The PDK used here is ASAP7 with modified .lib files: the timing, capacitance and power values were changed, while the .lef, .gds and wire RC files are unchanged. All results below are for the modified .lib, and differ from what the original PDK gives.

File: config.mk
export PLATFORM = asap7
export DESIGN_NAME = disp_buf_writer_flat
export DESIGN_NICKNAME = d
export VERILOG_FILES = /design/src/rtl/disp_buf_writer_pkg.sv /design/src/rtl/disp_buf_writer_if.sv /design/src/rtl/disp_buf_writer_mag_scale_sat.sv /design/src/rtl/disp_buf_writer.sv /design/src/flat_wrapper.sv
export SDC_FILE = /design/constraint.sdc
export NUM_CORES = 1
export LEC_CHECK = 0
export ABC_AREA = 1
export BC_NLDM_LIB_FILES = /design/modified/asap7sc7p5t_AO_RVT_FF_nldm_211120.lib /design/modified/asap7sc7p5t_INVBUF_RVT_FF_nldm_220122.lib /design/modified/asap7sc7p5t_OA_RVT_FF_nldm_211120.lib /design/modified/asap7sc7p5t_SIMPLE_RVT_FF_nldm_211120.lib /design/modified/asap7sc7p5t_SEQ_RVT_FF_nldm_220123.lib
export BUFFER_PORTS_ARGS = -buffer_cell BUFx2_ASAP7_75t_R
export CORE_ASPECT_RATIO = 1.5
export CORE_MARGIN = 1
export CORE_UTILIZATION = 59
export CORNER = BC
export DETAILED_ROUTE_END_ITERATION = 10
export PLACE_DENSITY = 0.87
export SLEW_MARGIN = 20
export SYNTH_ARGS = -nofsm -noshare
export SYNTH_HDL_FRONTEND = slang
export SYNTH_HIERARCHICAL = 1
export SYNTH_MINIMUM_KEEP_SIZE = 0
export SYNTH_SLANG_ARGS = --single-unit
File: constraint.sdc
# times in ps, capacitances in fF
create_clock -name ck100MHz -period 540 [get_ports ck100MHz]
set_input_delay 54 -clock ck100MHz [delete_from_list [all_inputs] [get_ports ck100MHz]]
set_output_delay 54 -clock ck100MHz [all_outputs]
set_load 10 [all_outputs]
File: src/rtl/disp_buf_writer_pkg.sv
// disp_buf_writer_pkg
//   Shared definitions for the display-buffer writer: time-capture FSM state
//   encoding, default geometry/scaling constants, bus widths and the bar-height
//   saturation helper used by the frequency path.
package disp_buf_writer_pkg;

  // Time-capture FSM states
  typedef enum logic [1:0] {
    S_ARM       = 2'd0,
    S_WAIT_TRIG = 2'd1,
    S_CAPTURE   = 2'd2,
    S_HOLDOFF   = 2'd3
  } timeState_e;

  localparam int TIME_DEPTH_DEF   = 32'd640;
  localparam int NUM_BINS_DEF     = 32'd80;
  localparam int TRIG_HYST_DEF    = 32'd8;
  localparam int TRIG_TIMEOUT_DEF = 32'd4800;
  localparam int HOLDOFF_DEF      = 32'd2400;
  localparam int MAG_SHIFT_DEF    = 32'd6;
  localparam int FREQ_MAX_DEF     = 32'd230;

  localparam int ADDR_W = 32'd10;
  localparam int CNT_W  = 32'd13;
  localparam int SMPL_W = 32'd8;
  localparam int MAG_W  = 32'd16;

  // Clamp an already-scaled magnitude to the bar-height ceiling
  function automatic logic [7:0] satHeight(input logic [15:0] scaled,
                                           input logic [15:0] ceiling);
    logic [7:0] h;
    if (scaled > ceiling) begin
      h = ceiling[7:0];
    end else begin
      h = scaled[7:0];
    end
    return h;
  endfunction

endpackage

File: src/rtl/disp_buf_writer_if.sv
// disp_buf_writer_if
//   Bundles the sample stream, FFT beat stream, freeze control and both RAM
//   port-A write buses of the display-buffer writer.
//   master : the writer (consumes samples/beats, drives RAM ports + frameDone)
//   slave  : the environment (sample source, FFT, Picoblaze, RAMs)
interface disp_buf_writer_if;
  import disp_buf_writer_pkg::*;

  logic                smplStrobe;
  logic [SMPL_W-1:0]   smplData;
  logic                freeze;
  logic                fftValid;
  logic [ADDR_W-1:0]   fftIndex;
  logic [MAG_W-1:0]    fftMag;

  logic                enaTime;
  logic                weaTime;
  logic [ADDR_W-1:0]   addraTime;
  logic [SMPL_W-1:0]   dinaTime;
  logic                weaFreq;
  logic [ADDR_W-1:0]   addraFreq;
  logic [7:0]          dinaFreq;
  logic                frameDone;

  modport master (
    input  smplStrobe, smplData, freeze, fftValid, fftIndex, fftMag,
    output enaTime, weaTime, addraTime, dinaTime,
           weaFreq, addraFreq, dinaFreq, frameDone
  );

  modport slave (
    output smplStrobe, smplData, freeze, fftValid, fftIndex, fftMag,
    input  enaTime, weaTime, addraTime, dinaTime,
           weaFreq, addraFreq, dinaFreq, frameDone
  );

endinterface

File: src/rtl/disp_buf_writer_mag_scale_sat.sv
// mag_scale_sat
//   Combinational FFT magnitude scaler: right-shifts the magnitude and clamps
//   it to the bar-height ceiling. The parent registers the result.
//   mag    in  16  unsigned bin magnitude
//   height out  8  scaled, saturated bar height
module mag_scale_sat
  import disp_buf_writer_pkg::*;
#(
  parameter int MAG_SHIFT = MAG_SHIFT_DEF,
  parameter int FREQ_MAX  = FREQ_MAX_DEF
) (
  input  logic [MAG_W-1:0] mag,
  output logic [7:0]       height
);

  // Shift then saturate to the display ceiling
  always_comb begin
    height = satHeight(mag >> MAG_SHIFT, 16'(FREQ_MAX));
  end

endmodule

File: src/rtl/disp_buf_writer.sv
// disp_buf_writer
//   Write-side producer for the VGA time and frequency display RAMs (port A).
//   Time path: triggered capture of TIME_DEPTH signed samples with hysteresis
//   arming, auto-trigger timeout and post-frame holdoff.
//   Freq path: one-cycle pipeline scaling/saturating FFT magnitudes into bars.
//   ck100MHz  in  system clock
//   reset     in  synchronous active-high reset
//   bus       master modport: sample/FFT inputs, freeze, RAM write ports,
//             frameDone pulse. All outputs registered.
module disp_buf_writer
  import disp_buf_writer_pkg::*;
#(
  parameter int TIME_DEPTH   = TIME_DEPTH_DEF,
  parameter int NUM_BINS     = NUM_BINS_DEF,
  parameter int TRIG_HYST    = TRIG_HYST_DEF,
  parameter int TRIG_TIMEOUT = TRIG_TIMEOUT_DEF,
  parameter int HOLDOFF      = HOLDOFF_DEF,
  parameter int MAG_SHIFT    = MAG_SHIFT_DEF,
  parameter int FREQ_MAX     = FREQ_MAX_DEF
) (
  input  logic                ck100MHz,
  input  logic                reset,
  disp_buf_writer_if.master   bus
);

  localparam logic signed [SMPL_W-1:0] HYST_POS = SMPL_W'(TRIG_HYST);
  localparam logic signed [SMPL_W-1:0] HYST_NEG = SMPL_W'(-TRIG_HYST);

  timeState_e           state_r;
  timeState_e           stateNext_s;
  logic [CNT_W-1:0]     cnt_r;
  logic [CNT_W-1:0]     cntNext_s;

  logic signed [SMPL_W-1:0] sample_s;
  logic                 armHit_s;
  logic                 trigHit_s;
  logic                 timeoutHit_s;
  logic                 holdDone_s;
  logic                 lastAddr_s;

  logic                 wrTime_s;
  logic [ADDR_W-1:0]    wrAddr_s;
  logic                 frameLast_s;

  logic                 freqHit_s;
  logic [7:0]           height_s;

  logic                 enaTime_r;
  logic                 weaTime_r;
  logic [ADDR_W-1:0]    addr_r;
  logic [SMPL_W-1:0]    dinaTime_r;
  logic                 frameDone_r;
  logic                 weaFreq_r;
  logic [ADDR_W-1:0]    addraFreq_r;
  logic [7:0]           dinaFreq_r;

  assign sample_s     = $signed(bus.smplData);
  assign armHit_s     = !bus.freeze && (sample_s < HYST_NEG);
  assign trigHit_s    = sample_s >= HYST_POS;
  // One counter serves both the trigger timeout and the holdoff interval
  assign timeoutHit_s = cnt_r == CNT_W'(TRIG_TIMEOUT - 1);
  assign holdDone_s   = cnt_r == CNT_W'(HOLDOFF - 1);
  // The strobe that sees this writes the final address of the frame
  assign lastAddr_s   = addr_r == ADDR_W'(TIME_DEPTH - 2);
  assign freqHit_s    = bus.fftValid && (bus.fftIndex < ADDR_W'(NUM_BINS));

  mag_scale_sat #(
    .MAG_SHIFT (MAG_SHIFT),
    .FREQ_MAX  (FREQ_MAX)
  ) uScale (
    .mag    (bus.fftMag),
    .height (height_s)
  );

  // FSM state and shared timeout/holdoff counter register
  always_ff @(posedge ck100MHz) begin
    if (reset) begin
      state_r <= S_ARM;
      cnt_r   <= {CNT_W{1'b0}};
    end else begin
      state_r <= stateNext_s;
      cnt_r   <= cntNext_s;
    end
  end

  // Next-state decode, evaluated only on sample strobes
  always_comb begin
    stateNext_s = state_r;
    if (bus.smplStrobe) begin
      case (state_r)
        S_ARM: begin
          if (armHit_s) stateNext_s = S_WAIT_TRIG;
          else          stateNext_s = S_ARM;
        end
        S_WAIT_TRIG: begin
          if (trigHit_s || timeoutHit_s) stateNext_s = S_CAPTURE;
          else                           stateNext_s = S_WAIT_TRIG;
        end
        S_CAPTURE: begin
          if (lastAddr_s) stateNext_s = S_HOLDOFF;
          else            stateNext_s = S_CAPTURE;
        end
        S_HOLDOFF: begin
          if (holdDone_s) stateNext_s = S_ARM;
          else            stateNext_s = S_HOLDOFF;
        end
        default: stateNext_s = S_ARM;
      endcase
    end else begin
      stateNext_s = state_r;
    end
  end

  // Write request, address, frame-end flag and counter update per strobe
  always_comb begin
    wrTime_s    = 1'b0;
    wrAddr_s    = addr_r;
    frameLast_s = 1'b0;
    cntNext_s   = cnt_r;
    if (bus.smplStrobe) begin
      case (state_r)
        S_ARM: begin
          // Held at zero so WAIT_TRIG always starts a fresh timeout
          cntNext_s = {CNT_W{1'b0}};
        end
        S_WAIT_TRIG: begin
          if (trigHit_s || timeoutHit_s) begin
            wrTime_s  = 1'b1;
            wrAddr_s  = {ADDR_W{1'b0}};
            cntNext_s = {CNT_W{1'b0}};
          end else begin
            cntNext_s = cnt_r + CNT_W'(1);
          end
        end
        S_CAPTURE: begin
          wrTime_s    = 1'b1;
          wrAddr_s    = addr_r + ADDR_W'(1);
          frameLast_s = lastAddr_s;
          cntNext_s   = {CNT_W{1'b0}};
        end
        S_HOLDOFF: begin
          if (holdDone_s) cntNext_s = {CNT_W{1'b0}};
          else            cntNext_s = cnt_r + CNT_W'(1);
        end
        default: cntNext_s = {CNT_W{1'b0}};
      endcase
    end else begin
      cntNext_s = cnt_r;
    end
  end

  // Time RAM port-A output registers; address and data hold between writes
  always_ff @(posedge ck100MHz) begin
    if (reset) begin
      enaTime_r   <= 1'b0;
      weaTime_r   <= 1'b0;
      addr_r      <= {ADDR_W{1'b0}};
      dinaTime_r  <= {SMPL_W{1'b0}};
      frameDone_r <= 1'b0;
    end else begin
      enaTime_r   <= wrTime_s;
      weaTime_r   <= wrTime_s;
      frameDone_r <= frameLast_s;
      addr_r      <= wrAddr_s;
      if (wrTime_s) begin
        dinaTime_r <= bus.smplData;
      end
    end
  end

  // Frequency RAM port-A output registers (one-cycle pipeline)
  always_ff @(posedge ck100MHz) begin
    if (reset) begin
      weaFreq_r   <= 1'b0;
      addraFreq_r <= {ADDR_W{1'b0}};
      dinaFreq_r  <= 8'd0;
    end else begin
      weaFreq_r <= freqHit_s;
      if (freqHit_s) begin
        addraFreq_r <= bus.fftIndex;
        dinaFreq_r  <= height_s;
      end
    end
  end

  assign bus.enaTime   = enaTime_r;
  assign bus.weaTime   = weaTime_r;
  assign bus.addraTime = addr_r;
  assign bus.dinaTime  = dinaTime_r;
  assign bus.frameDone = frameDone_r;
  assign bus.weaFreq   = weaFreq_r;
  assign bus.addraFreq = addraFreq_r;
  assign bus.dinaFreq  = dinaFreq_r;

endmodule

File: src/flat_wrapper.sv
// flat-port wrapper written by rule: the top's interface ports become plain ports
module disp_buf_writer_flat import disp_buf_writer_pkg::*;
#(
  parameter int TIME_DEPTH   = TIME_DEPTH_DEF,
  parameter int NUM_BINS     = NUM_BINS_DEF,
  parameter int TRIG_HYST    = TRIG_HYST_DEF,
  parameter int TRIG_TIMEOUT = TRIG_TIMEOUT_DEF,
  parameter int HOLDOFF      = HOLDOFF_DEF,
  parameter int MAG_SHIFT    = MAG_SHIFT_DEF,
  parameter int FREQ_MAX     = FREQ_MAX_DEF
)
  (ck100MHz, reset, bus_smplStrobe, bus_smplData, bus_freeze, bus_fftValid, bus_fftIndex, bus_fftMag, bus_enaTime, bus_weaTime, bus_addraTime, bus_dinaTime, bus_weaFreq, bus_addraFreq, bus_dinaFreq, bus_frameDone);
  disp_buf_writer_if bus_i ();
  input  logic ck100MHz;
  input  logic reset;
  input wire logic [$bits(bus_i.smplStrobe)-1:0] bus_smplStrobe;
  input wire logic [$bits(bus_i.smplData)-1:0] bus_smplData;
  input wire logic [$bits(bus_i.freeze)-1:0] bus_freeze;
  input wire logic [$bits(bus_i.fftValid)-1:0] bus_fftValid;
  input wire logic [$bits(bus_i.fftIndex)-1:0] bus_fftIndex;
  input wire logic [$bits(bus_i.fftMag)-1:0] bus_fftMag;
  output wire logic [$bits(bus_i.enaTime)-1:0] bus_enaTime;
  output wire logic [$bits(bus_i.weaTime)-1:0] bus_weaTime;
  output wire logic [$bits(bus_i.addraTime)-1:0] bus_addraTime;
  output wire logic [$bits(bus_i.dinaTime)-1:0] bus_dinaTime;
  output wire logic [$bits(bus_i.weaFreq)-1:0] bus_weaFreq;
  output wire logic [$bits(bus_i.addraFreq)-1:0] bus_addraFreq;
  output wire logic [$bits(bus_i.dinaFreq)-1:0] bus_dinaFreq;
  output wire logic [$bits(bus_i.frameDone)-1:0] bus_frameDone;
  assign bus_i.smplStrobe = bus_smplStrobe;
  assign bus_i.smplData = bus_smplData;
  assign bus_i.freeze = bus_freeze;
  assign bus_i.fftValid = bus_fftValid;
  assign bus_i.fftIndex = bus_fftIndex;
  assign bus_i.fftMag = bus_fftMag;
  assign bus_enaTime = bus_i.enaTime;
  assign bus_weaTime = bus_i.weaTime;
  assign bus_addraTime = bus_i.addraTime;
  assign bus_dinaTime = bus_i.dinaTime;
  assign bus_weaFreq = bus_i.weaFreq;
  assign bus_addraFreq = bus_i.addraFreq;
  assign bus_dinaFreq = bus_i.dinaFreq;
  assign bus_frameDone = bus_i.frameDone;
  disp_buf_writer #(.TIME_DEPTH(TIME_DEPTH), .NUM_BINS(NUM_BINS), .TRIG_HYST(TRIG_HYST), .TRIG_TIMEOUT(TRIG_TIMEOUT), .HOLDOFF(HOLDOFF), .MAG_SHIFT(MAG_SHIFT), .FREQ_MAX(FREQ_MAX)) u_core (.ck100MHz(ck100MHz), .reset(reset), .bus(bus_i));
endmodule
File: asap7_excerpts/config.mk
# Some lines of asap7/config.mk
# The design's config.mk overrides what is set with ?=.
export DONT_USE_CELLS          = *x1p*_ASAP7* *xp*_ASAP7*
export DONT_USE_CELLS          += SDF* ICG*
export IO_PLACER_H             ?= M4
export IO_PLACER_V             ?= M5
export MIN_ROUTING_LAYER       ?= M2
export MIN_CLK_ROUTING_LAYER   ?= M4
export MAX_ROUTING_LAYER       ?= M7
File: asap7_excerpts/tech.lef
# Some lines of asap7/lef/asap7_tech_1x_201209.lef
LAYER M1
  TYPE ROUTING ;
  DIRECTION VERTICAL ;
  PITCH 0.036 ;
  WIDTH 0.018 ;
END M1
LAYER M2
  TYPE ROUTING ;
  DIRECTION HORIZONTAL ;
  WIDTH 0.018 ;
  PITCH 0.045 0.036 ;
END M2
LAYER M3
  TYPE ROUTING ;
  DIRECTION VERTICAL ;
  PITCH 0.036 ;
  WIDTH 0.018 ;
END M3
LAYER M4
  TYPE ROUTING ;
  DIRECTION HORIZONTAL ;
  PITCH 0.048 ;
  WIDTH 0.024 ;
END M4
LAYER M5
  TYPE ROUTING ;
  DIRECTION VERTICAL ;
  PITCH 0.048 ;
  WIDTH 0.024 ;
END M5
LAYER M6
  TYPE ROUTING ;
  DIRECTION HORIZONTAL ;
  PITCH 0.064 ;
  WIDTH 0.032 ;
END M6
LAYER M7
  TYPE ROUTING ;
  DIRECTION VERTICAL ;
  PITCH 0.064 ;
  WIDTH 0.032 ;
  TYPE ROUTING ;
  DIRECTION VERTICAL ;
END M7
# Some lines of asap7/lef/asap7sc7p5t_28_R_1x_220121a.lef
SITE asap7sc7p5t
  CLASS CORE ;
  SIZE 0.054 BY 0.270 ;
END asap7sc7p5t
File: asap7_excerpts/setRC.tcl
# Some lines of asap7/setRC.tcl
# Resistance in kohm and capacitance in fF, per um of wire. Final timing uses extracted values instead.
set_layer_rc -layer M2 -resistance 4.62311E-02 -capacitance 1.84542E-01
set_layer_rc -layer M3 -resistance 3.63251E-02 -capacitance 1.53955E-01
set_layer_rc -layer M4 -resistance 2.03083E-02 -capacitance 1.89434E-01
set_layer_rc -layer M5 -resistance 1.93005E-02 -capacitance 1.71593E-01
set_layer_rc -layer M6 -resistance 1.18619E-02 -capacitance 1.76146E-01
set_layer_rc -layer M7 -resistance 1.25311E-02 -capacitance 1.47030E-01
set_wire_rc -signal -resistance 3.23151E-02 -capacitance 1.73323E-01
set_wire_rc -clock -resistance 5.13971E-02 -capacitance 1.44549E-01
File: asap7_excerpts/modified/cells.lib
/* modified .lib: these are not the original PDK's values */
/* An excerpt, not the whole library; the values are the modified ones that the flow read. It holds,
   for a selection of cell families, the type with the most instances after synthesis of the first
   run. Some cells of the worst setup path after synthesis of the first run are included. Some of
   that path's arcs have their delay table, with only the index points near the path's slews and
   loads. The other tables are samples, cut to their first index points. Units and nominal
   conditions, the same in each file, are given once. Other cells, attributes and tables are
   omitted. */
/* /design/modified/asap7sc7p5t_AO_RVT_FF_nldm_211120.lib (modified) */
library (asap7sc7p5t_AO_RVT_FF_nldm_211120) {
  delay_model : table_lookup;
  capacitive_load_unit (1,ff);
  leakage_power_unit : "1pW";
  time_unit : "1ps";
  voltage_unit : "1V";
  nom_voltage : 0.77;
  lu_table_template (delay_template_7x7_x1) {
    variable_1 : input_net_transition;
    variable_2 : total_output_net_capacitance;
  }
  cell (AO21x1_ASAP7_75t_R) {
    area : 0.08748;
    leakage_power () {
      value : 99.2383;
    }
    pin (Y) {
      direction : output;
      function : "(A1 * A2) + (B)";
      timing () {
        related_pin : "A1";
        timing_sense : positive_unate;
        timing_type : combinational;
        cell_rise (delay_template_7x7_x1) {
          index_1 ("5, 10, 20");
          index_2 ("0.72, 1.44, 2.88");
          values ( \
            "20.4271, 24.1955, 30.9452", \
            "21.8816, 25.6561, 32.3969", \
            "24.2898, 28.1333, 34.9458" \
          );
        }
      }
    }
    pin (A1) {
      direction : input;
      capacitance : 0.76881;
    }
    pin (A2) {
      direction : input;
      capacitance : 0.786375;
    }
    pin (B) {
      direction : input;
      capacitance : 0.786734;
    }
  }
}
/* /design/modified/asap7sc7p5t_INVBUF_RVT_FF_nldm_220122.lib (modified) */
library (asap7sc7p5t_INVBUF_RVT_FF_nldm_211120) {
  lu_table_template (delay_template_7x7_x1) {
    variable_1 : input_net_transition;
    variable_2 : total_output_net_capacitance;
  }
  power_lut_template (power_template_7x7_x1) {
    variable_1 : input_transition_time;
    variable_2 : total_output_net_capacitance;
  }
  cell (BUFx2_ASAP7_75t_R) {
    area : 0.0729;
    leakage_power () {
      value : 57.4059;
    }
    pin (Y) {
      direction : output;
      function : "A";
    }
    pin (A) {
      direction : input;
      capacitance : 0.646287;
    }
  }
  cell (BUFx6f_ASAP7_75t_R) {
    area : 0.1458;
    pin (Y) {
      direction : output;
      function : "A";
      timing () {
        related_pin : "A";
        timing_sense : positive_unate;
        timing_type : combinational;
        cell_rise (delay_template_7x7_x1) {
          index_1 ("10, 20");
          index_2 ("5.76, 11.52");
          values ( \
            "13.2897, 15.9687", \
            "15.6401, 18.3307" \
          );
        }
      }
    }
    pin (A) {
      direction : input;
      capacitance : 1.49314;
    }
  }
  cell (INVx1_ASAP7_75t_R) {
    area : 0.04374;
    leakage_power () {
      value : 37.5086;
    }
    pin (Y) {
      direction : output;
      function : "!A";
      internal_power () {
        related_pin : "A";
        rise_power (power_template_7x7_x1) {
          index_1 ("5, 10");
          index_2 ("0.72, 1.44");
          values ( \
            "0.0983518, 0.101293", \
            "0.0946959, 0.0964662" \
          );
        }
      }
    }
    pin (A) {
      direction : input;
      capacitance : 0.615344;
    }
  }
  cell (INVx2_ASAP7_75t_R) {
    area : 0.05832;
    pin (Y) {
      direction : output;
      function : "!A";
      timing () {
        related_pin : "A";
        timing_sense : negative_unate;
        timing_type : combinational;
        cell_rise (delay_template_7x7_x1) {
          index_1 ("10, 20, 40");
          index_2 ("1.44, 2.88");
          values ( \
            "6.403, 8.69986", \
            "8.42413, 11.4882", \
            "11.1976, 15.2501" \
          );
        }
      }
    }
    pin (A) {
      direction : input;
      capacitance : 1.1884;
    }
  }
}
/* /design/modified/asap7sc7p5t_OA_RVT_FF_nldm_211120.lib (modified) */
library (asap7sc7p5t_OA_RVT_FF_nldm_211120) {
  lu_table_template (delay_template_7x7_x1) {
    variable_1 : input_net_transition;
    variable_2 : total_output_net_capacitance;
  }
  cell (OAI21x1_ASAP7_75t_R) {
    area : 0.11664;
    leakage_power () {
      value : 79.6699;
    }
    pin (Y) {
      direction : output;
      function : "(!A1 * !A2) + (!B)";
      timing () {
        related_pin : "A1";
        timing_sense : negative_unate;
        timing_type : combinational;
        cell_rise (delay_template_7x7_x1) {
          index_1 ("5, 10");
          index_2 ("0.72, 1.44");
          values ( \
            "12.8847, 16.1227", \
            "15.4289, 18.616" \
          );
        }
      }
    }
    pin (A1) {
      direction : input;
      capacitance : 1.18964;
    }
    pin (A2) {
      direction : input;
      capacitance : 1.03576;
    }
    pin (B) {
      direction : input;
      capacitance : 1.32373;
    }
  }
}
/* /design/modified/asap7sc7p5t_SIMPLE_RVT_FF_nldm_211120.lib (modified) */
library (asap7sc7p5t_SIMPLE_RVT_FF_nldm_250407) {
  lu_table_template (delay_template_7x7) {
    variable_1 : input_net_transition;
    variable_2 : total_output_net_capacitance;
  }
  power_lut_template (power_template_7x7) {
    variable_1 : input_transition_time;
    variable_2 : total_output_net_capacitance;
  }
  cell (AND4x1_ASAP7_75t_R) {
    area : 0.10206;
    cell_leakage_power : 40.1603;
    leakage_power () {
      value : 40.1603;
    }
    pin (Y) {
      direction : output;
      function : "(A * B * C * D)";
      timing () {
        related_pin : "A";
        timing_sense : positive_unate;
        timing_type : combinational;
        cell_rise (delay_template_7x7) {
          index_1 ("5, 10");
          index_2 ("0.72, 1.44");
          values ( \
            "32.3583, 37.2633", \
            "34.3262, 39.229" \
          );
        }
      }
    }
    pin (A) {
      direction : input;
      capacitance : 0.65759;
    }
    pin (B) {
      direction : input;
      capacitance : 0.613859;
    }
    pin (C) {
      direction : input;
      capacitance : 0.612111;
    }
    pin (D) {
      direction : input;
      capacitance : 0.630056;
    }
  }
  cell (NAND2x1_ASAP7_75t_R) {
    area : 0.08748;
    cell_leakage_power : 43.8137;
    leakage_power () {
      value : 43.8137;
    }
    pin (Y) {
      direction : output;
      function : "(!A) + (!B)";
      timing () {
        related_pin : "B";
        timing_sense : negative_unate;
        timing_type : combinational;
        cell_fall (delay_template_7x7) {
          index_1 ("5, 10, 20");
          index_2 ("0.72, 1.44");
          values ( \
            "6.7051, 8.72472", \
            "8.20327, 10.6218", \
            "9.93494, 13.1454" \
          );
        }
      }
      internal_power () {
        related_pin : "B";
        rise_power (power_template_7x7) {
          index_1 ("5, 10, 20");
          index_2 ("0.72, 1.44, 2.88");
          values ( \
            "0.220143, 0.240688, 0.259485", \
            "0.200784, 0.218608, 0.23934", \
            "0.193939, 0.204603, 0.218908" \
          );
        }
      }
    }
    pin (A) {
      direction : input;
      capacitance : 0.971082;
    }
    pin (B) {
      direction : input;
      capacitance : 0.972495;
    }
  }
  cell (NOR2x1_ASAP7_75t_R) {
    area : 0.08748;
    cell_leakage_power : 50.0015;
    leakage_power () {
      value : 50.0015;
    }
    pin (Y) {
      direction : output;
      function : "(!A * !B)";
    }
    pin (A) {
      direction : input;
      capacitance : 1.05676;
    }
    pin (B) {
      direction : input;
      capacitance : 1.07106;
    }
  }
  cell (NOR2x2_ASAP7_75t_R) {
    area : 0.1458;
    pin (Y) {
      direction : output;
      function : "(!A * !B)";
      timing () {
        related_pin : "B";
        timing_sense : negative_unate;
        timing_type : combinational;
        cell_fall (delay_template_7x7) {
          index_1 ("5, 10, 20");
          index_2 ("1.44, 2.88");
          values ( \
            "9.91714, 13.0265", \
            "12.1799, 15.5256", \
            "15.1001, 19.5246" \
          );
        }
      }
    }
    pin (A) {
      direction : input;
      capacitance : 2.04506;
    }
    pin (B) {
      direction : input;
      capacitance : 2.15978;
    }
  }
  cell (OR2x2_ASAP7_75t_R) {
    area : 0.08748;
    pin (Y) {
      direction : output;
      function : "(A) + (B)";
      timing () {
        related_pin : "A";
        timing_sense : positive_unate;
        timing_type : combinational;
        cell_rise (delay_template_7x7) {
          index_1 ("20, 40");
          index_2 ("1.44, 2.88, 5.76");
          values ( \
            "19.9131, 22.4031, 26.8008", \
            "24.4312, 26.9705, 31.4279" \
          );
        }
      }
    }
    pin (A) {
      direction : input;
      capacitance : 0.562637;
    }
    pin (B) {
      direction : input;
      capacitance : 0.560601;
    }
  }
  cell (OR4x1_ASAP7_75t_R) {
    area : 0.10206;
    cell_leakage_power : 39.6083;
    leakage_power () {
      value : 39.6083;
    }
    pin (Y) {
      direction : output;
      function : "(A) + (B) + (C) + (D)";
    }
    pin (A) {
      direction : input;
      capacitance : 0.643791;
    }
    pin (B) {
      direction : input;
      capacitance : 0.601372;
    }
    pin (C) {
      direction : input;
      capacitance : 0.600087;
    }
    pin (D) {
      direction : input;
      capacitance : 0.617834;
    }
  }
  cell (XOR2x2_ASAP7_75t_R) {
    area : 0.16038;
    cell_leakage_power : 89.9004;
    leakage_power () {
      value : 89.9004;
    }
    pin (Y) {
      direction : output;
      function : "(A * !B) + (!A * B)";
      timing () {
        related_pin : "A";
        timing_sense : non_unate;
        timing_type : combinational;
        cell_rise (delay_template_7x7) {
          index_1 ("5, 10");
          index_2 ("1.44, 2.88");
          values ( \
            "27.2262, 30.2733", \
            "28.9557, 32.0076" \
          );
        }
      }
    }
    pin (A) {
      direction : input;
      capacitance : 0.866369;
    }
    pin (B) {
      direction : input;
      capacitance : 0.941114;
    }
  }
}
/* /design/modified/asap7sc7p5t_SEQ_RVT_FF_nldm_220123.lib (modified) */
library (asap7sc7p5t_SEQ_RVT_FF_nldm_220123) {
  lu_table_template (delay_template_7x7) {
    variable_1 : input_net_transition;
    variable_2 : total_output_net_capacitance;
  }
  power_lut_template (passive_power_template_7x1) {
    variable_1 : input_transition_time;
  }
  cell (DFFHQNx1_ASAP7_75t_R) {
    area : 0.2916;
    leakage_power () {
      value : 88.9118;
    }
    pin (QN) {
      direction : output;
      function : "IQN";
      timing () {
        related_pin : "CLK";
        timing_sense : non_unate;
        timing_type : rising_edge;
        cell_fall (delay_template_7x7) {
          index_1 ("5, 10");
          index_2 ("1.44, 2.88, 5.76");
          values ( \
            "57.6203, 66.9205, 81.1851", \
            "60.0805, 69.383, 83.6459" \
          );
        }
      }
    }
    pin (CLK) {
      direction : input;
      capacitance : 0.495909;
      internal_power () {
        when : "(!D * !QN)";
        fall_power (passive_power_template_7x1) {
          index_1 ("5, 10, 20");
          values ( \
            "0.671543, 0.666122, 0.661298" \
          );
        }
      }
    }
    pin (D) {
      direction : input;
      capacitance : 0.590282;
    }
    ff (IQN,IQNN) {
      clocked_on : "CLK";
      next_state : "!D";
    }
  }
}
(results with the modified .lib)
Use of the excerpt's cells after synthesis of the first run
- cells by type (library cell ; number ; area (um^2)):
    INVx1 ; 103 ; 4.505
    DFFHQNx1 ; 54 ; 15.746
    NAND2x1 ; 54 ; 4.724
    OAI21x1 ; 21 ; 2.449
    OR4x1 ; 21 ; 2.143
    AO21x1 ; 21 ; 1.837
    INVx2 ; 16 ; 0.933
    OR2x2 ; 13 ; 1.137
    XOR2x2 ; 12 ; 1.925
    NOR2x1 ; 9 ; 0.787
    BUFx2 ; 7 ; 0.510
    BUFx6f ; 2 ; 0.292
    NOR2x2 ; 2 ; 0.292
    AND4x1 ; 1 ; 0.102
    other types (13) ; 54 ; 7.290
    all cells ; 390 ; 44.673

Worst setup path after synthesis of the first run, arc by arc
Ideal clock, no wire load.
- path kind: flip-flop to flip-flop
- clock arrival at the launching flip-flop: 0.0 ps
- arc by arc (library cell ; pins ; transitions ; slew at the input (ps) ; load (fF) ; cell delay (ps) ; arrival at the output (ps)):
    DFFHQNx1 ; CLK->QN ; rise->fall ; 0.0 ; 5.52 ; 77.5 ; 77.5
    NAND2x1 ; B->Y ; fall->rise ; 59.7 ; 0.55 ; 19.5 ; 97.0
    OR2x2 ; A->Y ; rise->rise ; 22.3 ; 2.16 ; 21.7 ; 118.7
    NOR2x2 ; B->Y ; rise->fall ; 10.8 ; 1.83 ; 13.4 ; 132.1
    NAND2x2 ; A->Y ; fall->rise ; 18.7 ; 2.00 ; 16.8 ; 148.9
    NAND2x2 ; B->Y ; rise->fall ; 18.3 ; 4.43 ; 15.6 ; 164.5
    NAND3x1 ; C->Y ; fall->rise ; 21.7 ; 3.19 ; 30.9 ; 195.4
    NAND2x2 ; B->Y ; rise->fall ; 40.5 ; 2.81 ; 16.2 ; 211.6
    INVx2 ; A->Y ; fall->rise ; 21.4 ; 2.46 ; 10.9 ; 222.4
    BUFx6f ; A->Y ; rise->rise ; 13.0 ; 9.71 ; 15.8 ; 238.3
    NAND2x1 ; B->Y ; rise->fall ; 12.1 ; 1.19 ; 10.3 ; 248.5
    INVx2 ; A->Y ; fall->rise ; 14.6 ; 0.59 ; 5.8 ; 254.3
- data arrival time: 254.3 ps
- data required time: 515.8 ps
- path slack: 261.6 ps

(results with the modified .lib)
==> results.sh, run 1 <==
export IMPL_status="finished clean"
export IMPL_ys_top_cells_by_count="INVx1 (103), DFFHQNx1 (54), NAND2x1 (54)"
export IMPL_yosys_warnings=34
export IMPL_grt_pass1_wl_mm=1.22
export IMPL_synth_area_sq_um=44.7
export IMPL_via_per_inst=5.68
export IMPL_place_gp_congestion=0.551
export IMPL_synth_distinct_cells=27
export IMPL_yosysMostFrequentCell="INVx1"
export IMPL_grt_ovfl_total=0
export IMPL_syn_avg_cell_area_sq_um=0.115
export IMPL_worstSetupPathType="reg -> reg"
export IMPL_cp_slowest_cell="DFFHQNx1"
export IMPL_setup_viol=0
export IMPL_clk_path_buf_depth=2
export IMPL_n_antenna_cell=0
export IMPL_m4_usage_pct=2.19
export IMPL_end_kind="flop"
export IMPL_wl_per_cell_microns=1.35
export IMPL_synthTopCellsByArea="DFFHQNx1 (35%), NAND2x1 (11%), INVx1 (10%)"
export IMPL_yosys_area_top_type="DFFHQNx1"
export IMPL_cts_num_sinks=54
export IMPL_io_buffers=72
export IMPL_initial_core_util_pct=60.0
export IMPL_die_h_microns=12.7
export IMPL_fin_ws_ps=217
export IMPL_worst_clock_skew_ps=4.50
export IMPL_fin_nets=498
export IMPL_first_global_vias=3050
export IMPL_rr_worst_depth=10
export IMPL_place_inst=530
export IMPL_track_usage_pct=8.13
export IMPL_path_max_fanout=14
export IMPL_drive_above_1_share_pct=29.6
export IMPL_fillers=444
export IMPL_dieWidth_microns=9.10
export IMPL_clkTransAtPathRegs_ps=34
export IMPL_rows=39
export IMPL_ctsResizeCount=0
export IMPL_cts_tree="done"
export IMPL_drt_pass1_iterations=4
export IMPL_grt_max_degree=28
export IMPL_max_vdd_ir_drop_mv=1.79
export IMPL_fmax_ghz=3.09
export IMPL_crit_top_cell="NAND2x2"
export IMPL_hold_class="in -> reg"
export IMPL_async_reset_ff_share_pct=0
export IMPL_dp_slack_ps=217
export IMPL_finalCriticalPeriod_ps=323
export IMPL_wl_m4_microns=37
export IMPL_dieArea_sq_um=115
export IMPL_use_m2_pct=14.6
export IMPL_grtUsagem3_pct=18.3
export IMPL_dp_final_hpwl_microns=597
export IMPL_wl_m2_microns=236
export IMPL_max_cap_viol_count=0
export IMPL_slew_violations=0
export IMPL_start_kind="flop"
export IMPL_core_area_sq_um=74.5
export IMPL_gr_max_usage_layer="M3"
export IMPL_ant_nets=0
export IMPL_rsz0062_at_grt="false"
export IMPL_wl_m3_microns=397
export IMPL_finalCritPeriodShare_pct=59.8
export IMPL_clock_latency_ps=41
export IMPL_io_pins=79
export IMPL_worstPathCellList="NAND2x1 -> OR2x2 -> NOR2x2 -> NAND2x2 -> NAND2x2 -> NAND2x2 -> NAND2x2 -> NAND2x1 -> NAND2x1 -> INVx2"
export IMPL_slew_headroom_pct=58.7
export IMPL_synth_top_area_share_pct=35.2
export IMPL_max_stage_delay_ps=93
export IMPL_holdPathStages=3
export IMPL_power_per_cell_area_mw_per_mm2=4850
export IMPL_htreeDepth=2
export IMPL_power_leakage_nw=22.1
export IMPL_worst_slew_pin_slew_ps=132
export IMPL_numCtsBuffers=5
export IMPL_ys_seq_area_share_pct=35.2
export IMPL_critPathArrivalTime_ps=354
export IMPL_clockRootBuffer="BUFx2"
export IMPL_cts_hold_fix_buffers=0
export IMPL_synth_flop_cell="DFFHQNx1"
export IMPL_initialDrtViolationCount=49
export IMPL_vias=3054
export IMPL_final_cells=538
export IMPL_cp_required_ps=571
export IMPL_syn_nets=429
export IMPL_syn_inst=390
export IMPL_post_cts_setup_buffers=0
export IMPL_ys_ff_latch=54
export IMPL_area_growth_pct=16.7
export IMPL_drc_errors=0
export IMPL_finalWirelength_microns=727
export IMPL_hold_violations=0
export IMPL_fin_setup_tns_ps=0
kinds of logic after synthesis:
group / after synthesis / synth area share [%]
xor+xnor: 15 / 5.39
buf+inv: 131 / 14.6
simple gates: 132 / 30.5
flops: 54 / 35.2
compound gates: 58 / 14.3
stage by stage:
stage                     util, %  total power, W  hold slack (ps)  instance area (sq um)
final                        70.0        0.000253             17.9                   52.1
after global routing         70.0        0.000261             16.5                   52.1
after CTS                    70.0        0.000254             17.7                   52.1
after detailed placement     68.8        0.000196             57.6                   51.3
after global placement       68.8        0.000196             57.1                   51.3
after floorplan                 -        0.000187             55.1                   44.7
sequential cells by signal, indices dropped and copies added, names as in the netlist:
| signal | flops |
|---|---|
| u_core/bus.weaFreq | 1 |
| u_core/bus.frameDone | 1 |
| u_core/bus.weaTime | 1 |
| u_core/state_r | 2 |
| u_core/bus.addraTime | 10 |
| u_core/cnt_r | 13 |
| u_core/bus.addraFreq | 10 |
| u_core/bus.dinaTime | 8 |
| u_core/bus.dinaFreq | 8 |
power by group:
part / switching [W] / total, W / internal [W]
combinational: 0.0000333 / 0.0000450 / 0.0000117
sequential: 0.00000300 / 0.000146 / 0.000143
clock: 0.0000508 / 0.0000620 / 0.0000112
cell type report:
| type | count | area (sq um) | area share, % |
|---|---|---|---|
| sequential | 54 | 15.7 | 30.2 |
| clock buffer | 5 | 0.365 | 0.699 |
| clock inverter | 3 | 0.496 | 0.951 |
| tap | 78 | 2.27 | 4.36 |
| timing repair buffer | 73 | 5.34 | 10.2 |
| inverter | 120 | 5.51 | 10.6 |
| multi-input combinational | 205 | 22.4 | 43.0 |
cells in the final DEF, fill, tap and decap left out, types with 3 or more instances in the layout:
cell type	synthesis	layout
NAND3x1	14	14
OR4x1	21	21
OAI22x1	9	9
NAND2x1	54	54
NAND2x2	5	5
OR2x2	13	13
DFFHQNx1	54	54
INVx1	103	103
XNOR2x2	3	3
OR3x1	8	8
INVx2	16	16
AO21x1	21	21
XOR2x2	12	12
AOI21x1	6	6
BUFx2	7	77
NOR2x1	9	9
OAI21x1	21	21
worst max-delay path, delay by kind of cell, from the launching register on:
family	cells	cell delay, ps
simple gates	9	208
flops	1	93
buf+inv	1	6
metal layers:
metal / part of all wire, % / vias up
M4: 5.1 / 68
M1: - / 1316
M7: 0 / -
M2: 32 / 1550
M5: 7.6 / 0
M3: 55 / 120
M6: 0 / 0
path summary, 6_finish.rpt:
check	startpoint	end	slack [ps]
worst max-delay path	u_core/cnt_r[8]	u_core/bus.addraTime[1]	217
worst min-delay path	bus_smplData[2]	u_core/bus.dinaTime[2]	18
worst max register to register	u_core/cnt_r[8]	u_core/bus.addraTime[1]	217
worst min register to register	u_core/bus.dinaTime[5]	u_core/bus.dinaTime[5]	60
Power figures use the tool's default switching activity.
==> run 2, diff against run 1 <==
ABC_AREA = 0   (was 1)
CORE_UTILIZATION = 48   (was 59)
PLACE_DENSITY = 0.77   (was 0.87)
clock period = 260 ps   (was 540 ps; I/O delays follow)
(results with the modified .lib)
==> results.sh, run 2 <==
export IMPL_r2r_end="u_core/cnt_r[10]"
export IMPL_synthTopCellsByArea="DFFHQNx1 (41%), OA211x2 (7.5%), INVx1 (6.3%)"
export IMPL_power_share_clock_pct=23.9
export IMPL_htreeDepth=2
export IMPL_drc_errors=0
export IMPL_holdCritStartpoint="bus_fftIndex[1]"
export IMPL_cp_slowest_cell="DFFHQNx2"
export IMPL_cp_required_ps=286
export IMPL_ys_ff_latch=54
export IMPL_place_gp_congestion=0.521
export IMPL_rr_worst_depth=7
export IMPL_wl_m3_microns=389
export IMPL_path_max_fanout=7
export IMPL_max_vdd_ir_drop_mv=3.03
export IMPL_track_usage_pct=8.07
export IMPL_clock_latency_ps=41
export IMPL_syn_inst=301
export IMPL_max_stage_delay_ps=74
export IMPL_wl_m2_microns=284
export IMPL_die_h_microns=13.0
export IMPL_final_cell_mix="BUFx2 (73), INVx1 (55), DFFHQNx1 (53)"
export IMPL_fin_setup_tns_ps=-520
export IMPL_dieWidth_microns=9.33
export IMPL_rows=40
export IMPL_ys_top_cells_by_count="INVx1 (56), DFFHQNx1 (54), OA211x2 (25)"
export IMPL_clk_path_buf_depth=2
export IMPL_clkTransAtPathRegs_ps=20
export IMPL_synth_area_sq_um=38.7
export IMPL_whs_ps=9.39
export IMPL_n_antenna_cell=0
export IMPL_async_reset_ff_share_pct=0
export IMPL_critPathArrivalTime_ps=311
export IMPL_end_kind="flop"
export IMPL_fin_util_pct=64.9
export IMPL_synth_flop_cell="DFFHQNx1"
export IMPL_finalCriticalPeriod_ps=285
export IMPL_fin_total_pwr_w=0.000551
export IMPL_status="finished, violations left"
export IMPL_finalCritPeriodShare_pct=110
export IMPL_cts_tree="done"
export IMPL_syn_avg_cell_area_sq_um=0.128
export IMPL_clockRootBuffer="BUFx4"
export IMPL_wl_per_cell_microns=1.55
export IMPL_fin_area_sq_um=51.1
export IMPL_synth_top_area_share_pct=40.7
export IMPL_initialDrtViolationCount=42
export IMPL_slew_violations=0
export IMPL_max_cap_viol_count=0
export IMPL_place_area_sq_um=49.3
export IMPL_slew_headroom_pct=77.9
export IMPL_drt_pass1_iterations=3
export IMPL_r2r_start="u_core/state_r[1]"
export IMPL_worst_clock_skew_ps=2.45
export IMPL_dp_final_hpwl_microns=603
export IMPL_io_buffers=72
export IMPL_numCtsBuffers=5
export IMPL_p_int_w=0.000374
export IMPL_yosysMostFrequentCell="INVx1"
export IMPL_drive_above_1_share_pct=49.5
export IMPL_cts_num_sinks=54
export IMPL_worst_slew_pin_slew_ps=70.7
export IMPL_fillers=442
export IMPL_syn_nets=340
export IMPL_ff2ff_setup_slack_ps=-25
export IMPL_power_per_cell_area_mw_per_mm2=10800
export IMPL_rsz0062_at_grt="true"
export IMPL_area_growth_pct=32.3
export IMPL_via_per_inst=5.95
export IMPL_hold_class="in -> reg"
export IMPL_whs_endpoint="u_core/bus.addraFreq[1]"
export IMPL_yosys_area_top_type="DFFHQNx1"
export IMPL_start_kind="flop"
export IMPL_dieArea_sq_um=121
export IMPL_holdPathStages=2
export IMPL_worstSetupPathType="reg -> reg"
export IMPL_synth_distinct_cells=33
export IMPL_hold_violations=0
export IMPL_top_register="u_core/cnt_r"
export IMPL_final_common_cell="BUFx2"
export IMPL_p_sw_w=0.000177
export IMPL_fmax_ghz=3.51
export IMPL_ant_nets=0
export IMPL_io_pins=79
export IMPL_wl_m4_microns=60
export IMPL_vias=2988
export IMPL_first_global_vias=2977
export IMPL_largest_register_ffs=13
export IMPL_grt_max_degree=35
export IMPL_finalWirelength_microns=778
export IMPL_violations="negative setup slack"
export IMPL_fin_nets=460
export IMPL_power_leakage_nw=25.0
export IMPL_worstPathCellList="INVx2 -> AO211x2 -> AO31x2 -> OA211x2 -> NOR2x2 -> BUFx6f -> AND3x1"
export IMPL_grt_pass1_wl_mm=1.27
export IMPL_core_area_sq_um=78.7
export IMPL_yosys_warnings=34
export IMPL_grt_ovfl_total=0
export IMPL_ys_seq_area_share_pct=40.7
export IMPL_initial_core_util_pct=49.1
export IMPL_fin_ws_ps=-24.9
export IMPL_p_seq_share_pct=55.0
export IMPL_setup_viol=32
export IMPL_pwr_share_comb_pct=21.1
export IMPL_switching_share_pct=32.1
## run 2: how the worst max path moves through the flow
stage | cells past startpoint | slack, ps | start | to
2_1_floorplan | 7 | -57 | u_core/state_r[1] | u_core/cnt_r[3]
3_3_place_gp | 7 | -23 | u_core/cnt_r[12] | u_core/bus.addraTime[2]
3_5_place_dp | 7 | -27 | u_core/cnt_r[7] | u_core/bus.addraTime[2]
4_1_cts | 7 | -23 | u_core/state_r[1] | u_core/cnt_r[10]
5_1_grt | 7 | -32 | u_core/state_r[1] | u_core/cnt_r[1]
6_report | 7 | -25 | u_core/state_r[1] | u_core/cnt_r[10]
## run 2: repair_timing
item / in CTS / in global routing
cloned: 0 / 1
setup buffers: 6 / 5
setup endpoints to repair: 31 / 33
hold buffers: 0 / 0
pin swaps: 24 / 16
resized for setup: 3 / 6
## run 2: kinds of logic after synthesis
family          share of synthesized area [%]
buf+inv                                  9.24
compound gates                           20.9
simple gates                             26.6
flops                                    40.7
xor+xnor                                 2.49
## run 2: area by class of cell
cell class / count / area (sq um) / area share [%]
sequential: 54 / 15.8 / 30.8
tap: 80 / 2.33 / 4.56
inverter: 56 / 2.48 / 4.85
clock buffer: 5 / 0.510 / 0.998
clock inverter: 3 / 0.204 / 0.399
timing repair buffer: 127 / 10.5 / 20.4
multi-input combinational: 177 / 19.4 / 37.9
## run 2: stage by stage
| stage | instances | worst slack (ps) |
|---|---|---|
| CTS | 498 | -23.2 |
| global placement | 484 | -23.3 |
| floorplan | 301 | -56.9 |
| detailed placement | 484 | -26.5 |
| global route | 502 | -32.2 |
| finish | 502 | -24.9 |
## run 2: power groups by stage
stage,Combinational (W),Sequential (W),Clock (W)
floorplan,0.0000811,0.000315,0
global placement,0.000111,0.000314,0
detailed placement,0.000111,0.000314,0
CTS,0.000114,0.000303,0.000136
global route,0.000121,0.000303,0.000143
finish,0.000116,0.000303,0.000132
## run 2: worst max-delay path, delay by kind of cell, from the launching register on
family | cells | cell delay (ps)
flops | 1 | 74
buf+inv | 2 | 27
simple gates | 2 | 52
compound gates | 3 | 116
## run 2: layer usage
layer / up-vias / part of all wire [%] / GRT usage [%]
M3: 132 / 50 / 17.3
M5: 0 / 5.7 / 3.79
M4: 43 / 7.7 / 2.83
M7: - / 0 / 0
M2: 1553 / 37 / 15.6
M6: 0 / 0 / 0
M1: 1260 / - / -
==> run 3, diff against run 2 <==
RECOVER_POWER = 100   (was default)
(results with the modified .lib)
==> results.sh, run 3 (synthesis gave the netlist of run 2 again) <==
export IMPL_rsz0062_at_grt="true"
export IMPL_finalCritPeriodShare_pct=109
export IMPL_io_pins=79
export IMPL_final_common_cell="BUFx2"
export IMPL_htreeDepth=2
export IMPL_grt_ovfl_total=0
export IMPL_fin_nets=460
export IMPL_hold_violations=0
export IMPL_max_stage_delay_ps=74
export IMPL_track_usage_pct=8.07
export IMPL_fin_total_pwr_w=0.000551
export IMPL_first_global_vias=2977
export IMPL_slew_headroom_pct=69.9
export IMPL_pwr_share_comb_pct=21.1
export IMPL_worst_clock_skew_ps=2.48
export IMPL_place_area_sq_um=49.3
export IMPL_core_area_sq_um=78.7
export IMPL_cts_tree="done"
export IMPL_max_cap_viol_count=0
export IMPL_end_kind="flop"
export IMPL_p_seq_share_pct=55.0
export IMPL_max_vdd_ir_drop_mv=3.04
export IMPL_rows=40
export IMPL_fin_setup_tns_ps=-517
export IMPL_worstPathCellList="INVx2 -> AO211x2 -> AO31x2 -> OA211x2 -> NOR2x2 -> BUFx6f -> AND3x1"
export IMPL_clockRootBuffer="BUFx4"
export IMPL_cp_required_ps=286
export IMPL_dieWidth_microns=9.33
export IMPL_slew_violations=0
export IMPL_fillers=446
export IMPL_dp_final_hpwl_microns=603
export IMPL_die_h_microns=13.0
export IMPL_initialDrtViolationCount=35
export IMPL_drc_errors=0
export IMPL_p_sw_w=0.000177
export IMPL_grt_pass1_wl_mm=1.27
export IMPL_fmax_ghz=3.52
export IMPL_initial_core_util_pct=49.1
export IMPL_start_kind="flop"
export IMPL_io_buffers=72
export IMPL_critPathArrivalTime_ps=310
export IMPL_place_inst=484
export IMPL_finalCriticalPeriod_ps=284
export IMPL_area_growth_pct=32.1
export IMPL_largest_register_ffs=13
export IMPL_vias=3038
export IMPL_dieArea_sq_um=121
export IMPL_place_gp_congestion=0.521
export IMPL_ant_nets=0
export IMPL_setup_viol=32
export IMPL_fin_area_sq_um=51.0
export IMPL_finalWirelength_microns=784
export IMPL_cts_num_sinks=54
export IMPL_worst_slew_pin_slew_ps=96.2
export IMPL_top_register="u_core/cnt_r"
export IMPL_via_per_inst=6.05
export IMPL_drive_above_1_share_pct=49.5
export IMPL_power_leakage_nw=24.8
export IMPL_worstSetupPathType="reg -> reg"
export IMPL_power_share_clock_pct=23.9
export IMPL_numCtsBuffers=5
export IMPL_grt_max_degree=35
export IMPL_fin_ws_ps=-24.1
export IMPL_clkTransAtPathRegs_ps=20
export IMPL_p_int_w=0.000374
export IMPL_cp_slowest_cell="DFFHQNx2"
export IMPL_wl_per_cell_microns=1.56
export IMPL_hold_class="in -> reg"
export IMPL_clk_path_buf_depth=2
export IMPL_final_cells=502
export IMPL_switching_share_pct=32.1
export IMPL_status="finished, violations left"
export IMPL_n_antenna_cell=0
export IMPL_drt_pass1_iterations=3
export IMPL_final_cell_mix="BUFx2 (79), INVx1 (55), DFFHQNx1 (53)"
export IMPL_power_per_cell_area_mw_per_mm2=10800
export IMPL_clock_latency_ps=41
export IMPL_violations="negative setup slack"
export IMPL_path_max_fanout=7
[run 3: power by group through the flow]
stage	logic, W	registers, W	clock network [W]
finish	0.000116	0.000303	0.000132
global route	0.000121	0.000303	0.000143
CTS	0.000114	0.000303	0.000136
detailed placement	0.000111	0.000314	0
global placement	0.000111	0.000314	0
floorplan	0.0000811	0.000315	0
[run 3: final timing paths]
check / from / to / slack (ps) / cells past startpoint
max: u_core/state_r[1] / u_core/cnt_r[10] / -24 / 7
min: bus_fftIndex[1] / u_core/bus.addraFreq[1] / 9 / 2
max reg2reg: u_core/state_r[1] / u_core/cnt_r[10] / -24 / 7
min reg2reg: u_core/bus.addraFreq[9] / u_core/bus.addraFreq[9] / 65 / 2
[run 3: stage by stage]
step | setup WS, ps | hold WS, ps | util [%]
final | -24.1 | 9.39 | 64.8
after global routing | -32.2 | 7.02 | 64.8
after CTS | -23.2 | 8.42 | 64.3
after detailed placement | -26.5 | 57.2 | 62.6
after global placement | -23.3 | 57.0 | 62.6
after floorplan | -56.9 | 40.6 | -
[run 3: layout make-up]
cell class	instances	area [sq um]	share of cell area (%)
Clock inverter	3	0.204	0.400
Sequential cell	54	15.8	30.9
Inverter	56	2.48	4.86
Tap cell	80	2.33	4.57
Clock buffer	5	0.510	1.00
Multi-Input combinational cell	177	19.4	38.0
Timing Repair Buffer	127	10.4	20.3
[run 3: critical path, delay by kind of cell, from the launching register on]
family / cells / cell delay (ps)
flip-flops: 1 / 74
AO/OA/AOI/OAI: 3 / 115
buffers and inverters: 2 / 27
AND/OR/NAND/NOR: 2 / 52
[run 3: per-layer routing]
layer / vias to the layer above / global-route usage, % / share of wire, % / wire (microns)
M7: - / 0 / 0 / 0
M6: 0 / 0 / 0 / 0
M5: 0 / 3.79 / 5.6 / 44
M4: 43 / 2.83 / 7.8 / 61
M3: 146 / 17.3 / 50 / 395
M2: 1589 / 15.6 / 36 / 283
M1: 1260 / - / - / -
[run 3: repair_timing]
action	in CTS	in global routing
setup buffers	6	5
hold buffers	0	0
gates cloned	0	1
resized for setup	3	6
pin swaps	24	16
endpoints found under the setup margin	31	33
endpoints found under the hold margin	0	0
